**src/rtl/xy_input_buffer_pkg.sv**
```systemverilog
// Shared mesh-switch definitions: direction encoding and one-hot helper used by the
// input buffers, packet arbiters and crossbar.
package xy_input_buffer_pkg;

  localparam int unsigned N_DIRS = 5;

  typedef enum logic [2:0] {
    DIR_RESOURCE = 3'd0,
    DIR_WEST     = 3'd1,
    DIR_EAST     = 3'd2,
    DIR_NORTH    = 3'd3,
    DIR_SOUTH    = 3'd4
  } dir_e;

  function automatic logic [N_DIRS-1:0] dir_onehot(input dir_e dir);
    return N_DIRS'(1) << dir;
  endfunction

endpackage

```
**src/rtl/xy_route_compute.sv**
```systemverilog
// Combinational XY route: resolve the column first, then the row, else deliver locally.
module xy_route_compute
  import xy_input_buffer_pkg::*;
#(
  parameter int unsigned X_ID       = 0,
  parameter int unsigned Y_ID       = 0,
  parameter int unsigned COL_ADDR_W = 2,
  parameter int unsigned ROW_ADDR_W = 2
) (
  input  logic [COL_ADDR_W-1:0] dst_x_i,
  input  logic [ROW_ADDR_W-1:0] dst_y_i,
  output logic [N_DIRS-1:0]     route_c_o
);

  localparam logic [COL_ADDR_W-1:0] MY_X = COL_ADDR_W'(X_ID);
  localparam logic [ROW_ADDR_W-1:0] MY_Y = ROW_ADDR_W'(Y_ID);

  dir_e dir_c;

  always_comb begin
    dir_c = DIR_RESOURCE;
    if (dst_x_i > MY_X) begin
      dir_c = DIR_EAST;
    end else if (dst_x_i < MY_X) begin
      dir_c = DIR_WEST;
    end else if (dst_y_i < MY_Y) begin
      dir_c = DIR_NORTH;
    end else if (dst_y_i > MY_Y) begin
      dir_c = DIR_SOUTH;
    end
    route_c_o = dir_onehot(dir_c);
  end

endmodule

```
**src/rtl/xy_input_buffer.sv**
```systemverilog
// Per-input-port FWFT packet FIFO that XY-routes its head packet into a one-hot
// output-direction request and pops on the crossbar grant.
module xy_input_buffer
  import xy_input_buffer_pkg::*;
#(
  parameter int unsigned X_ID       = 0,
  parameter int unsigned Y_ID       = 0,
  parameter int unsigned COL_ADDR_W = 2,
  parameter int unsigned ROW_ADDR_W = 2,
  parameter int unsigned DATA_W     = 8,
  parameter int unsigned FIFO_DEPTH = 4,
  localparam int unsigned PACKET_W  = COL_ADDR_W + ROW_ADDR_W + DATA_W
) (
  input  logic                clk_i,
  input  logic                rst_i,
  input  logic [PACKET_W-1:0] data_i,
  input  logic                wr_en_i,
  output logic                full_o,
  output logic                drop_o,
  output logic [PACKET_W-1:0] data_o,
  output logic [N_DIRS-1:0]   vld_o,
  input  logic                rd_en_i,
  output logic                empty_o
);

  localparam int unsigned PTR_W     = $clog2(FIFO_DEPTH);
  localparam int unsigned CNT_W     = PTR_W + 1;
  localparam int unsigned DST_Y_LSB = DATA_W;
  localparam int unsigned DST_X_LSB = DATA_W + ROW_ADDR_W;

  logic [PACKET_W-1:0] mem_q [FIFO_DEPTH];
  logic [PTR_W-1:0]    wr_ptr_q, wr_ptr_d;
  logic [PTR_W-1:0]    rd_ptr_q, rd_ptr_d;
  logic [CNT_W-1:0]    count_q, count_d;
  logic                drop_q, drop_d;

  logic                push_c;
  logic                pop_c;
  logic [PACKET_W-1:0] head_c;
  logic [N_DIRS-1:0]   route_c;

  // Status decodes only from the registered count, keeping full/empty free of input paths.
  assign full_o  = (count_q == CNT_W'(FIFO_DEPTH));
  assign empty_o = (count_q == CNT_W'(0));

  always_comb begin
    push_c   = wr_en_i && !full_o;
    pop_c    = rd_en_i && !empty_o;
    wr_ptr_d = wr_ptr_q + PTR_W'(push_c);
    rd_ptr_d = rd_ptr_q + PTR_W'(pop_c);
    count_d  = count_q;
    drop_d   = wr_en_i && full_o;
    case ({push_c, pop_c})
      2'b10:   count_d = count_q + CNT_W'(1);
      2'b01:   count_d = count_q - CNT_W'(1);
      default: count_d = count_q;
    endcase
  end

  always_ff @(posedge clk_i) begin
    if (rst_i) begin
      wr_ptr_q <= '0;
      rd_ptr_q <= '0;
      count_q  <= '0;
      drop_q   <= 1'b0;
    end else begin
      wr_ptr_q <= wr_ptr_d;
      rd_ptr_q <= rd_ptr_d;
      count_q  <= count_d;
      drop_q   <= drop_d;
    end
  end

  // Storage is intentionally left unreset; emptiness gates everything read from it.
  always_ff @(posedge clk_i) begin
    if (!rst_i && push_c) begin
      mem_q[wr_ptr_q] <= data_i;
    end
  end

  assign head_c = mem_q[rd_ptr_q];

  xy_route_compute #(
    .X_ID      (X_ID),
    .Y_ID      (Y_ID),
    .COL_ADDR_W(COL_ADDR_W),
    .ROW_ADDR_W(ROW_ADDR_W)
  ) u_route (
    .dst_x_i  (head_c[DST_X_LSB +: COL_ADDR_W]),
    .dst_y_i  (head_c[DST_Y_LSB +: ROW_ADDR_W]),
    .route_c_o(route_c)
  );

  assign data_o = empty_o ? '0 : head_c;
  assign vld_o  = empty_o ? '0 : route_c;
  assign drop_o = drop_q;

endmodule
```
**config.mk**
```make
export PLATFORM = asap7
export DESIGN_NAME = xy_input_buffer
export DESIGN_NICKNAME = d
export VERILOG_FILES = /design/src/rtl/xy_input_buffer_pkg.sv /design/src/rtl/xy_route_compute.sv /design/src/rtl/xy_input_buffer.sv
export SDC_FILE = /design/constraint.sdc
export NUM_CORES = 1
export LEC_CHECK = 0
export BUFFER_PORTS_ARGS = -buffer_cell BUFx2_ASAP7_75t_R
export CAP_MARGIN = 20
export CELL_PAD_IN_SITES_DETAIL_PLACEMENT = 0
export CELL_PAD_IN_SITES_GLOBAL_PLACEMENT = 1
export CORE_ASPECT_RATIO = 1.5
export CORE_UTILIZATION = 30
export CORNER = TC
export CTS_BUF_LIST = BUFx8_ASAP7_75t_R
export CTS_CLUSTER_DIAMETER = 50
export DETAILED_ROUTE_END_ITERATION = 7
export GPL_TIMING_DRIVEN = 0
export PLACE_DENSITY_LB_ADDON = 0.1
export SETUP_SLACK_MARGIN = 30.0
export SYNTH_ARGS = -nofsm -noshare
export SYNTH_HDL_FRONTEND = slang
export SYNTH_SLANG_ARGS = --single-unit
```
**constraint.sdc**
```tcl
# times in ps, capacitances in fF
create_clock -name clk_i -period 310 [get_ports clk_i]
set_input_delay 15.5 -clock clk_i [delete_from_list [all_inputs] [get_ports clk_i]]
set_output_delay 15.5 -clock clk_i [all_outputs]
set_load 1 [all_outputs]
```
; Word-level counts from Yosys, hierarchy flattened
; Memory sizes are Yosys's and may differ from the RTL's. A register that Yosys moved wholly into a read port is not among the register bits.
; Index checks and enable logic that the tools add are counted.
[word_totals]
n_memories = 1
regBits = 8
out_inout_bits = 20
ram_bits = 48
in_bits = 16
word_cells = 32
[mem_list]
columns = memory, words, width, rd, rd_ports_with_merged_regs, wr, line
row1 = mem_q, 4, 12, 1, 1, 1, xy_input_buffer.sv:31  ; logic [PACKET_W-1:0] mem_q [FIFO_DEPTH];
[op_classes]
n_reduce_logical = 9
n_mux = 8
order_cmp = 2
add_sub_neg = 4
eq_ne = 3
shifts = 1
[op_table]
columns = op, count
row1 = two-way mux 12 bit, 1
row2 = two-way mux 3 bit, 2
row3 = case mux 3 bit (2 select lines), 1
row4 = two-way mux 5 bit, 1
row5 = left shift 1 x 3 -> 5 bit (first input constant), 1
row6 = adder 2 x 1 -> 2 bit, 2
row7 = > comparator 2 x 1 -> 1 bit (second input constant), 2
row8 = logical AND 1 bit, 4
row9 = adder 3 x 1 -> 3 bit (second input constant), 1
row10 = == test 3 bit (second input constant), 1
row11 = zero test 1 bit, 3
row12 = zero test 3 bit, 1
row13 = subtractor 3 x 1 -> 3 bit (second input constant), 1
row14 = == test 2 x 1 -> 1 bit (second input constant), 1
row15 = == test 2 bit (second input constant), 1
row16 = two-way mux 1 bit, 2
row17 = two-way mux 2 bit, 1
row18 = nonzero test 2 bit, 1

; Longest topological paths before layout
[depth]
ltp_word = 6
depth_mapped = 6
depth_no_buf = 4

; By module
; A second synthesis with hierarchy kept.
[unflattened]
cells_unflattened = 351
area_unflattened_um2 = 41.524
[modules_own_cells]
columns = module, n_inst, area_each_um2, cells_each
row1 = xy_input_buffer, 1, 40.707, 342
row2 = xy_route_compute, 1, 0.816, 9

; Worst setup path before layout
; OpenSTA, ideal clock, no wires.
[synth_path]
path_kind = reg2reg
startpoint = register count_q[0]
endpoint = memory mem_q[1][10] in the netlist's numbering
t_required_ps = 293.0
n_path_buf = 2
setup_ps = 17.0
arrival_ps = 208.2
synth_period_minus_slack_ps = 225.2
slack_ps = 84.8
path_stages_with_launch = 7
path_cell_list = DFFHQNx1 > INVx1 > OR3x1 > BUFx6f > NAND3x2 > BUFx6f > AO21x2
[synth_between]
elab_chain_len = 6
[synth_lines]
columns = element, line
row1 = start: declaration, xy_input_buffer.sv:34  ; logic [CNT_W-1:0] count_q, count_d;
row2 = start signal: assignment, xy_input_buffer.sv:69  ; count_q <= count_d;
row3 = == test 3 bit, xy_input_buffer.sv:43  ; assign full_o = (count_q == CNT_W'(FIFO_DEPTH));
row4 = zero test 1 bit, xy_input_buffer.sv:47  ; push_c = wr_en_i && !full_o;
row5 = logical AND 1 bit, xy_input_buffer.sv:47
row6 = logical AND 1 bit, xy_input_buffer.sv:76  ; if (!rst_i && push_c) begin
row7 = two-way mux 1 bit, xy_input_buffer.sv:76
row8 = two-way mux 1 bit (implied by the code), xy_input_buffer.sv:77  ; mem_q[wr_ptr_q] <= data_i;
row9 = end: declaration, xy_input_buffer.sv:31
; No other way between the ends.

==> run summary <==
DR WL/cell: 2.24 um
startpoint types: register
Final setup viols: 0
clock sinks: 56
Net Sw Frac: 0.284
Synth cell types: 29
Starting Density: 0.308
Sequential Power Share: 0.491
via count: 3110
WS Path Type: register to output port
final cell count without fillers: 501
Core Region: 139 um^2
PD cells: 13700 nW/um^2
unrepaired setup endpoints after global routing: yes
Synth Warn #: 1
crit path time final: 293 ps
post-synth top area share: 0.381
Max rail drop VDD: 0.00340 V
critical-path maximum fanout: 6
Clock transition at path regs: 20 ps
final-report max-slew violation count: 0
Layout Nets: 410
async set-or-reset flop fraction in the synthesized netlist: 0
Yosys reg bits: 56
ant diodes: 0
dominant synthesized flop cell: DFFHQNx1
sw power: 0.000198 W
CTS tree: done
CTS root buffer: BUFx8
drt first pass iters: 4
P_leak: 45.9 nW
Peak Freq: 3410 MHz
final setup TNS: 0 ps
site row count: 53
post-route ant nets: 0
top-level I/O count: 36
Cell Area, Synth: 42.9 um^2
Worst Path Required: 295 ps
max_cap viols: 0
skew final: 3.18 ps
Congestion Overflow GR: 0
main area contributors after synthesis: DFFHQNx1, AND4x1, OA211x2
die area: 196 um^2
crit path launch: rd_ptr_q[0]
drt initial violations: 67
DP Wirelength: 776 um
crit share post-route: 0.946
WL final: 1.12 mm
gr usage total: 0.0710
reg2reg end: mem_q[1][8]
sequential-to-total area share from yosys stat: 0.381
PortBufs: 32
Die Wd: 11.8 um
Internal: 0.000498 W
CP endpoint: vld_o[4]
relative slew slack: 0.795
largest net degree at the start of global routing: 16
share of cells above drive strength 1: 0.415
worst slew pin tran: 65.7 ps
worst skew pair latency: 51 ps
leading area contributor after synthesis: DFFHQNx1
Hold Fails Final Rpt: 0
reg2reg start: count_q[1]
status: finished, final reports clean
Worst Hold Class: input port to register
register-to-register setup slack: 54 ps
htree depth: 2
clock share of power: 0.200
cells after synthesis: 348
# DRC: 0
number of global-route vias before repair: 3012
Placed Cells incl. Taps: 487
clock buffer depth: 2
total CTS buffers: 5
Gate power share: 0.310
P&R area growth vs syn: 18.0%
first-pass GRT wire length: 1.68 mm
gpl congestion: 0.527
syn avg cell area: 0.123 um^2
Crit. End Element: output port
Die H: 16.6 um
Arr. time, crit path: 278 ps
DR vias/cell: 6.21
R2R cell count: 6
[how the worst min path moves through the flow]
stage / endpoint / cells past startpoint / from
after global routing: mem_q[2][5] / 3 / data_i[5]
after floorplan: rd_ptr_q[0] / 2 / rst_i
final: mem_q[2][10] / 3 / data_i[10]
after global placement: wr_ptr_q[1] / 3 / rst_i
after detailed placement: wr_ptr_q[1] / 3 / rst_i
after CTS: mem_q[2][4] / 3 / data_i[4]
[cell usage after synthesis, types with 2 or more instances]
library cell,n
AO21x2,22
OA21x2,23
AND2x2,4
NAND3x2,2
AO21x1,18
INVx1,55
OR3x1,6
NOR2x1,7
NAND2x1,25
AND3x1,5
OA211x2,25
BUFx6f,8
OR4x1,13
BUFx3,5
INVx2,6
XNOR2x2,3
BUFx2,16
AOI21x1,2
AND4x1,38
DFFHQNx1,56
[registers in the layout, indices dropped and copies added, names as in the netlist]
signal,count
mem_q,48
rd_ptr_q,2
wr_ptr_q,2
count_q,3
drop_o,1
[critical path: stages (launching register included)]
cell	delay (ps)
DFFHQNx1	56
BUFx6f	24
BUFx12f	19
NAND2x1	7
OA211x2	37
OR4x1	41
AND4x1	23
BUFx3	17
[area by class of cell]
cell class	count	area, um^2
plain buffers	31	3.53
clock buffers	6	1.05
clock inverters	2	0.0875
fillers	749	88.5
inverters	61	2.77
multi-input cells	199	20.7
flip-flops and latches	56	16.3
well taps	106	3.09
tie cells	2	0.0875
repair buffers	38	2.93
[power by group through the flow]
| stage | combinational, W | sequential (W) | clock, W |
|---|---|---|---|
| 3_5_place_dp | 0.000209 | 0.000350 | 0 |
| 5_1_grt | 0.000227 | 0.000344 | 0.000147 |
| 3_3_place_gp | 0.000210 | 0.000350 | 0 |
| 2_1_floorplan | 0.000176 | 0.000347 | 0 |
| 6_report | 0.000215 | 0.000341 | 0.000139 |
| 4_1_cts | 0.000217 | 0.000342 | 0.000141 |
[placed cells by master (no fill, tap or decap)]
cell type and count:
OR4x1 13, BUFx12f 2, AND4x1 38, OR2x2 1, INVx2 7, NOR2x1 7, NOR3x1 1, OR5x1 1
TIELOx1 2, DFFHQNx1 56, OA21x2 23, AO21x1 18, AO31x2 1, BUFx3 8, NAND2x1 25, BUFx2 45
BUFx4f 3, INVx1 56, AO21x2 22, BUFx8 6, AOI21x1 2, AND2x2 4, XNOR2x2 3, OA211x2 25
OAI21x1 1, OR3x1 6, BUFx6f 11, NAND3x2 3, AND3x1 5
[logic make-up (layout without fill, tap and decap cells)]
family	Yosys count	count (layout)	share of synthesized area
compound gates	92	92	0.226
other cells	1	2	0.00102
xor+xnor	3	3	0.0112
buf+inv	92	138	0.138
simple gates	104	104	0.243
flops	56	56	0.381
[routing by layer]
metal	vias to the layer above	wire length, um	track usage
M7	-	0	0
M6	0	0	0
M5	0	27	0.0181
M4	27	47	0.0147
M3	111	590	0.154
M2	1697	454	0.156
M1	1275	-	-
[stage by stage]
step	setup slack (ps)	hold WS [ps]	cell area (um^2)	power, W	util
global placement	49.2	54.1	48.3	0.000560	0.347
global route	6.89	2.11	50.6	0.000719	0.364
detailed placement	50.8	53.3	48.3	0.000559	0.347
CTS	15.0	1.95	50.6	0.000700	0.364
finish	16.8	2.28	50.6	0.000695	0.364
floorplan	84.8	29.0	42.9	0.000523	-
[what timing repair did]
item / CTS / global route
pin swaps: 0 / 1
gates resized for setup: 16 / 0
setup buffers: 3 / 0
endpoints found under the setup margin: 15 / 13
hold endpoints to repair: 8 / 0
cloned: 1 / 0
hold buffers: 2 / 0
Note: power is estimated with default switching activity, not from simulation.
